--- src/rtl/xalu_pkg.sv ---
// Shared types for the nibble-serial ALU: opcode set, slice width, sequencer states.
package xalu_pkg;

    localparam int XALU_SLICE_W = 4;

    typedef enum logic [2:0] {
        OP_ADD   = 3'd0,
        OP_AND   = 3'd1,
        OP_OR    = 3'd2,
        OP_XOR   = 3'd3,
        OP_PASSA = 3'd4,
        OP_PASSB = 3'd5,
        OP_SHR   = 3'd6,
        OP_SHL   = 3'd7
    } xalu_op_e;

    typedef enum logic [1:0] {
        ST_IDLE = 2'd0,
        ST_RUN  = 2'd1,
        ST_DONE = 2'd2
    } xalu_state_e;

endpackage

--- src/rtl/xalu_seq_if.sv ---
// Host-side bus of the nibble-serial ALU sequencer.
// XALU_SEQ_NEGZERO_EN adds the neg_zero status line.
interface xalu_seq_if #(parameter int NIBBLES = 4);
    localparam int W = 4 * NIBBLES;

    logic         start;
    logic [2:0]   op;
    logic         com;
    logic [W-1:0] a;
    logic [W-1:0] b;
    logic         ci;
    logic         busy;
    logic         done;
    logic [W-1:0] result;
    logic         co;
    logic         zero;
    logic         equ;
`ifdef XALU_SEQ_NEGZERO_EN
    logic         neg_zero;
`endif

    modport master (
        output start, op, com, a, b, ci,
        input  busy, done, result, co, zero, equ
`ifdef XALU_SEQ_NEGZERO_EN
        , input neg_zero
`endif
    );

    modport slave (
        input  start, op, com, a, b, ci,
        output busy, done, result, co, zero, equ
`ifdef XALU_SEQ_NEGZERO_EN
        , output neg_zero
`endif
    );
endinterface

--- src/rtl/xalu_slice.sv ---
// Combinational 4-bit ALU slice. "Left" is toward the MSB: ADD/SHL chain
// right-in/left-out, SHR chains left-in/right-out.
module xalu_slice
    import xalu_pkg::*;
(
    input  logic [XALU_SLICE_W-1:0] a,
    input  logic [XALU_SLICE_W-1:0] b,
    input  xalu_op_e                fn,
    input  logic                    com,
    input  logic                    cil,
    input  logic                    cir,
    output logic [XALU_SLICE_W-1:0] y,
    output logic                    col,
    output logic                    cor,
    output logic                    zero,
    output logic                    neg_zero,
    output logic                    equ
);
    logic [XALU_SLICE_W-1:0] f;

    always_comb begin
        f   = '0;
        col = 1'b0;
        cor = 1'b0;
        case (fn)
            OP_ADD:   {col, f} = {1'b0, a} + {1'b0, b} + {{XALU_SLICE_W{1'b0}}, cir};
            OP_AND:   f = a & b;
            OP_OR:    f = a | b;
            OP_XOR:   f = a ^ b;
            OP_PASSA: f = a;
            OP_PASSB: f = b;
            OP_SHR: begin
                f   = {cil, a[XALU_SLICE_W-1:1]};
                cor = a[0];
            end
            OP_SHL: begin
                f   = {a[XALU_SLICE_W-2:0], cir};
                col = a[XALU_SLICE_W-1];
            end
            default: f = '0;
        endcase
    end

    assign y        = com ? ~f : f;
    assign zero     = (y == '0);
    assign neg_zero = (y == '1);
    assign equ      = (a == b);
endmodule

--- src/rtl/xalu_seq.sv ---
// Nibble-serial sequencer: runs a W-bit operation through one xalu_slice, one nibble per clock.
// XALU_SEQ_NEGZERO_EN adds the neg_zero (result all ones) flag.
module xalu_seq
    import xalu_pkg::*;
#(
    parameter int NIBBLES = 4
) (
    input  logic       clk,
    input  logic       rst,
    xalu_seq_if.slave  bus
);
    localparam int W    = XALU_SLICE_W * NIBBLES;
    localparam int SW   = XALU_SLICE_W;
    localparam int IW   = (NIBBLES > 1) ? $clog2(NIBBLES) : 1;
    localparam logic [IW-1:0] LAST = IW'(NIBBLES - 1);

    xalu_state_e  state;
    xalu_op_e     op_q;
    logic         com_q;
    logic [IW-1:0] idx;
    logic [W-1:0] a_sr, b_sr, res_sr;
    logic         cy;
    logic         zacc, eacc;
    logic         busy_q, done_q, co_q, zero_q, equ_q;
    logic [W-1:0] result_q;

    logic         msb_first;
    logic [SW-1:0] na, nb, ny;
    logic         s_col, s_cor, s_zero, s_nz, s_equ;
    logic         cy_nxt;
    logic [W+SW-1:0] a_ext_l, b_ext_l, a_ext_m, b_ext_m, r_ext_l, r_ext_m;
    logic [W-1:0] a_nxt, b_nxt, res_nxt;

    // SHR walks MSB-to-LSB so the shifted-out bit can feed the next lower nibble.
    assign msb_first = (op_q == OP_SHR);
    assign na = msb_first ? a_sr[W-1 -: SW] : a_sr[SW-1:0];
    assign nb = msb_first ? b_sr[W-1 -: SW] : b_sr[SW-1:0];

    xalu_slice u_slice (
        .a(na), .b(nb), .fn(op_q), .com(com_q),
        .cil(cy), .cir(cy),
        .y(ny), .col(s_col), .cor(s_cor),
        .zero(s_zero),
`ifdef XALU_SEQ_NEGZERO_EN
        .neg_zero(s_nz),
`else
        .neg_zero(),
`endif
        .equ(s_equ)
    );

    assign a_ext_l = {{SW{1'b0}}, a_sr};
    assign b_ext_l = {{SW{1'b0}}, b_sr};
    assign r_ext_l = {ny, res_sr};
    assign a_ext_m = {a_sr, {SW{1'b0}}};
    assign b_ext_m = {b_sr, {SW{1'b0}}};
    assign r_ext_m = {res_sr, ny};

    assign a_nxt   = msb_first ? a_ext_m[W-1:0] : a_ext_l[W+SW-1:SW];
    assign b_nxt   = msb_first ? b_ext_m[W-1:0] : b_ext_l[W+SW-1:SW];
    assign res_nxt = msb_first ? r_ext_m[W-1:0] : r_ext_l[W+SW-1:SW];

    always_comb begin
        cy_nxt = 1'b0;
        case (op_q)
            OP_ADD, OP_SHL: cy_nxt = s_col;
            OP_SHR:         cy_nxt = s_cor;
            default:        cy_nxt = 1'b0;
        endcase
    end

`ifdef XALU_SEQ_NEGZERO_EN
    logic nacc, neg_zero_q;
    assign bus.neg_zero = neg_zero_q;
`endif

    always_ff @(posedge clk) begin
        if (rst) begin
            state    <= ST_IDLE;
            op_q     <= OP_ADD;
            com_q    <= 1'b0;
            idx      <= '0;
            a_sr     <= '0;
            b_sr     <= '0;
            res_sr   <= '0;
            cy       <= 1'b0;
            zacc     <= 1'b1;
            eacc     <= 1'b1;
            busy_q   <= 1'b0;
            done_q   <= 1'b0;
            result_q <= '0;
            co_q     <= 1'b0;
            zero_q   <= 1'b1;
            equ_q    <= 1'b0;
`ifdef XALU_SEQ_NEGZERO_EN
            nacc       <= 1'b1;
            neg_zero_q <= 1'b0;
`endif
        end else begin
            case (state)
                ST_IDLE, ST_DONE: begin
                    done_q <= 1'b0;
                    if (bus.start) begin
                        op_q   <= xalu_op_e'(bus.op);
                        com_q  <= bus.com;
                        a_sr   <= bus.a;
                        b_sr   <= bus.b;
                        cy     <= bus.ci;
                        idx    <= '0;
                        zacc   <= 1'b1;
                        eacc   <= 1'b1;
`ifdef XALU_SEQ_NEGZERO_EN
                        nacc   <= 1'b1;
`endif
                        busy_q <= 1'b1;
                        state  <= ST_RUN;
                    end else begin
                        busy_q <= 1'b0;
                        state  <= ST_IDLE;
                    end
                end
                ST_RUN: begin
                    a_sr   <= a_nxt;
                    b_sr   <= b_nxt;
                    res_sr <= res_nxt;
                    cy     <= cy_nxt;
                    zacc   <= zacc & s_zero;
                    eacc   <= eacc & s_equ;
`ifdef XALU_SEQ_NEGZERO_EN
                    nacc   <= nacc & s_nz;
`endif
                    idx    <= idx + 1'b1;
                    if (idx == LAST) begin
                        result_q <= res_nxt;
                        co_q     <= cy_nxt;
                        zero_q   <= zacc & s_zero;
                        equ_q    <= eacc & s_equ;
`ifdef XALU_SEQ_NEGZERO_EN
                        neg_zero_q <= nacc & s_nz;
`endif
                        done_q   <= 1'b1;
                        busy_q   <= 1'b0;
                        state    <= ST_DONE;
                    end
                end
                default: state <= ST_IDLE;
            endcase
        end
    end

    assign bus.busy   = busy_q;
    assign bus.done   = done_q;
    assign bus.result = result_q;
    assign bus.co     = co_q;
    assign bus.zero   = zero_q;
    assign bus.equ    = equ_q;
endmodule

--- src/flat_wrapper.sv ---
// flat-port wrapper written by rule: the top's interface ports become plain ports
module xalu_seq_flat import xalu_pkg::*;
#(
    parameter int NIBBLES = 4
)
  (clk, rst, bus_start, bus_op, bus_com, bus_a, bus_b, bus_ci, bus_busy, bus_done, bus_result, bus_co, bus_zero, bus_equ);
  xalu_seq_if #(.NIBBLES(NIBBLES)) bus_i ();
  input  logic clk;
  input  logic rst;
  input wire logic [$bits(bus_i.start)-1:0] bus_start;
  input wire logic [$bits(bus_i.op)-1:0] bus_op;
  input wire logic [$bits(bus_i.com)-1:0] bus_com;
  input wire logic [$bits(bus_i.a)-1:0] bus_a;
  input wire logic [$bits(bus_i.b)-1:0] bus_b;
  input wire logic [$bits(bus_i.ci)-1:0] bus_ci;
  output wire logic [$bits(bus_i.busy)-1:0] bus_busy;
  output wire logic [$bits(bus_i.done)-1:0] bus_done;
  output wire logic [$bits(bus_i.result)-1:0] bus_result;
  output wire logic [$bits(bus_i.co)-1:0] bus_co;
  output wire logic [$bits(bus_i.zero)-1:0] bus_zero;
  output wire logic [$bits(bus_i.equ)-1:0] bus_equ;
  assign bus_i.start = bus_start;
  assign bus_i.op = bus_op;
  assign bus_i.com = bus_com;
  assign bus_i.a = bus_a;
  assign bus_i.b = bus_b;
  assign bus_i.ci = bus_ci;
  assign bus_busy = bus_i.busy;
  assign bus_done = bus_i.done;
  assign bus_result = bus_i.result;
  assign bus_co = bus_i.co;
  assign bus_zero = bus_i.zero;
  assign bus_equ = bus_i.equ;
  xalu_seq #(.NIBBLES(NIBBLES)) u_core (.clk(clk), .rst(rst), .bus(bus_i));
endmodule
--- config.mk ---
export PLATFORM = ihp-sg13g2
export DESIGN_NAME = xalu_seq_flat
export DESIGN_NICKNAME = d
export VERILOG_FILES = /design/src/rtl/xalu_pkg.sv /design/src/rtl/xalu_seq_if.sv /design/src/rtl/xalu_slice.sv /design/src/rtl/xalu_seq.sv /design/src/flat_wrapper.sv
export SDC_FILE = /design/constraint.sdc
export NUM_CORES = 1
export LEC_CHECK = 0
export BUFFER_PORTS_ARGS = -buffer_cell sg13g2_buf_4
export CAP_MARGIN = 20
export CORE_UTILIZATION = 35
export DETAILED_ROUTE_END_ITERATION = 8
export MAX_ROUTING_LAYER = Metal4
export PLACE_DENSITY_LB_ADDON = 0.25
export SYNTH_ARGS = -nofsm -noshare
export SYNTH_HDL_FRONTEND = slang
export SYNTH_SLANG_ARGS = --single-unit
--- constraint.sdc ---
create_clock -name clk -period 1.7 [get_ports clk]
set_input_delay 0.255 -clock clk [delete_from_list [all_inputs] [get_ports clk]]
set_output_delay 0.255 -clock clk [all_outputs]
set_load 0.02 [all_outputs]
==> qor.csv <==
metric;value;unit
worst setup path endpoint;u_core.bus.result[15]$_SDFFE_PP0P_;
Starting Density;35.6;%
CTS clk-pin slew, worst paths;0.03;ns
Max-cap violations;0;
cell family contributing the most delay on the critical path;simple AND/OR/NAND/NOR gates;
CP required;1.86;ns
Syn Inst Count;591;
Initial DRT Pass Iterations;4;
type of the most critical hold path;input port to register;
initial antenna violation count;0;
Worst VDD drop;8.77;mV
critical path depth;8;
Final Max Tran Viols;0;
# IOs;61;
Worst Setup End Kind;register;
Net Sw Frac;18.9;%
Critical Path Source Type;register;
NetSw;1010;uW
PortBufs;60;
CTS tree;done;
Clock Tree Buf Depth;2;
fraction of layout cells with a size suffix above 1;10.6;%
r2r worst-path depth;8;
Period minus WS final;1.52;ns
RSZ-0062 raised after global routing;false;
max-fanout violation count;1;
failing checks;max-fanout violations;
H-Tree Depth;4;
Slew headroom;81.1;%
worst skew pair latency;0.30;ns
CP Cell Sequence;nand3b_1 > buf_1 > a21oi_1 > nand2b_1 > a21o_1 > and4_1 > xnor2_1 > a221oi_1;
drt wl/cell;24.5;um
height of the die;192;um
GRT Resource Usage Total;9.53;%
Final WS setup;0.182;ns
end-of-flow core utilization;44.3;%
# setup viols final;0;
status;complete, but fails checks;
gpl congestion;0.602;
Resized cells post-CTS;0;
CTS buffer count;17;
skew final;0.00917;ns
FF+latch count, synth;80;
DRC Markers;0;
DRT iter0 DRCs;171;
reg2reg start;u_core.op_q[1]$_SDFFE_PP0P_;
routed vias/inst;5.79;
row count;41;
area grow syn2layout;24.5;%
Netlist cell types;30;
FF-to-FF setup slack;0.18;ns
Post-Route Setup TNS;0;ns
Logic pwr share;10.3;%
Pwr Density;495;nW/um2
clock share of power;37.9;%
Post-CTS Hold Buffers;0;
diode count;0;
hpwl dp;14800;um
die width;192;um
pre-CTS WS;0.198;ns
Max FO, Critical Path;8;
worst r2r dst;u_core.bus.result[15]$_SDFFE_PP0P_;
die area;37000;um2
grt ovf;0;
Worst Tran Pin Value;0.475;ns
final hold vios;0;
first-pass GRT wire length;29100;um
Synth warnings;1;
slowest cell on the critical path;dfrbpq_1;
vias;4365;
Floorplan Core Area;24300;um2
nets;796;
Seq pwr share;51.8;%
CTS Root Cell;buf_8;
critical path arrival;1.68;ns
hold_ws;0.123;ns
largest net degree at the start of global routing;17;
Post-CTS Setup Inserts;0;
worst path buffer plus inverter count;1;
leakage power;0.899;uW
ys flop type;dfrbpq_1;
cell internal pwr;4320;uW
Max Fclk;659;MHz
period utilisation layout;89.3;%
cell area after synthesis;8660;um2
clk sink count;80;
Critical Path Start;u_core.op_q[1]$_SDFFE_PP0P_;
vias in the first global route;4540;
sequential cell area fraction in the yosys report;45.3;%
Well Taps;0;
delay of the slowest cell on the worst path;0.24;ns
Crit Path Category;register to register;
dpl cell area;10000;um2
Routed WL;18500;um
syn avg cell area;14.7;um2
final instance area;10800;um2
DRT antenna net count;0;
==> power groups by stage <==
| stage | clock [uW] | sequential [uW] | combinational, uW |
|---|---|---|---|
| 6_report | 2020 | 2760 | 548 |
| 3_3_place_gp | 0 | 2780 | 535 |
| 5_1_grt | 2130 | 2770 | 615 |
| 4_1_cts | 2050 | 2760 | 546 |
| 2_1_floorplan | 0 | 2740 | 426 |
| 3_5_place_dp | 0 | 2790 | 540 |
==> worst min-delay path by stage <==
| stage | startpoint | endpoint | cells past startpoint | slack, ns |
|---|---|---|---|---|
| 2_1_floorplan | u_core.a_sr[6]$_SDFFE_PP0P_ | u_core.a_sr[2]$_SDFFE_PP0P_ | 2 | 0.28 |
| 6_report | rst | u_core.bus.result[5]$_SDFFE_PP0P_ | 2 | 0.12 |
| 5_1_grt | bus_com | u_core.com_q$_SDFFE_PP0P_ | 3 | 0.09 |
| 3_5_place_dp | u_core.bus.done$_SDFFE_PP0P_ | u_core.bus.done$_SDFFE_PP0P_ | 2 | 0.30 |
| 3_3_place_gp | u_core.bus.done$_SDFFE_PP0P_ | u_core.bus.done$_SDFFE_PP0P_ | 2 | 0.30 |
| 4_1_cts | bus_com | u_core.com_q$_SDFFE_PP0P_ | 3 | 0.11 |
==> per-layer routing <==
layer   part of all wire (%)  GRT usage [%]  up-vias  routed length, um
Metal2                    49           15.8     1961               9130
Metal3                    48           11.9       86               8840
Metal5                     0              -        -                  0
Metal4                   2.7          0.205        0                499
Metal1                     -              -     2318                  -
==> cell type report <==
class,instances,area [um2]
clock buffers,17,749
repair buffers,126,1350
inverters,9,49.0
flip-flops and latches,80,3920
fillers,1512,13500
multi-input cells,442,4130
tie cells,80,581
==> Yosys cell counts, drive strengths merged, types with 5 or more instances <==
master	count	area, um2
nand4	5	54.4
dfrbpq	80	3920
nand3b	5	63.5
buf	59	555
xnor2	10	145
o21ai	42	381
nand3	10	90.7
and3	5	63.5
a22oi	9	97.6
nand2b	7	63.5
or2	7	63.5
nand2	66	479
mux2	23	417
a21oi	71	644
inv	9	49.0
a221oi	8	116
nor3	56	508
and2	12	109
nor2	93	679
==> worst reg2reg max path, delay by kind of cell (launching register included) <==
family | cells | stage delay, ns
xor+xnor | 1 | 0.12
buf+inv | 1 | 0.19
simple gates | 3 | 0.46
flops | 1 | 0.24
compound gates | 3 | 0.36
==> cells by family (layout without fill, tap and decap cells) <==
family                    count (synthesis)  in the layout  share of synthesized area [%]
buffers and inverters                    68            152                           6.98
muxes                                    23             23                           4.82
AOI/OAI and AO/OA                       134            134                           14.9
DFF                                      80             80                           45.3
and+or+nand+nor                         273            273                           26.0
xor gates and xnor gates                 12             12                           2.01
other                                     1             80                         0.0838
==> flip-flops by register name, indices dropped and copies added, names as in the netlist <==
register and cells:
u_core.a_sr 16, u_core.b_sr 16, u_core.bus.busy 1, u_core.bus.co 1, u_core.bus.done 1, u_core.bus.equ 1
u_core.bus.result 16, u_core.bus.zero 1, u_core.com_q 1, u_core.cy 1, u_core.eacc 1, u_core.idx 2
u_core.op_q 3, u_core.res_sr 16, u_core.state 2, u_core.zacc 1
==> placed cells by master, fill, tap and decap left out, types with 2 or more instances in the layout <==
cell      Yosys  final
nor2_1       92     92
dfrbpq_1     80     80
tiehi         1     80
a21oi_1      71     71
nand2_1      66     66
buf_1        42     64
buf_4         7     60
nor3_1       56     56
o21ai_1      42     42
mux2_1       23     23
buf_16        0     16
and2_1       12     12
xnor2_1      10     10
nand3_1      10     10
inv_1         9      9
a22oi_1       9      9
a221oi_1      8      8
nand2b_1      7      7
or2_1         7      7
nand3b_1      5      5
and3_1        5      5
nand4_1       5      5
nor2b_1       4      4
a21o_1        4      4
xor2_1        2      2
buf_2         6      2
==> metrics by stage <==
stage	power [uW]	std cells
after floorplan	3160	670
after global placement	3320	737
after CTS	5360	754
after global routing	5520	754
after detailed placement	3330	737
final	5330	754
No activity file was read; power rests on OpenSTA's default activity.
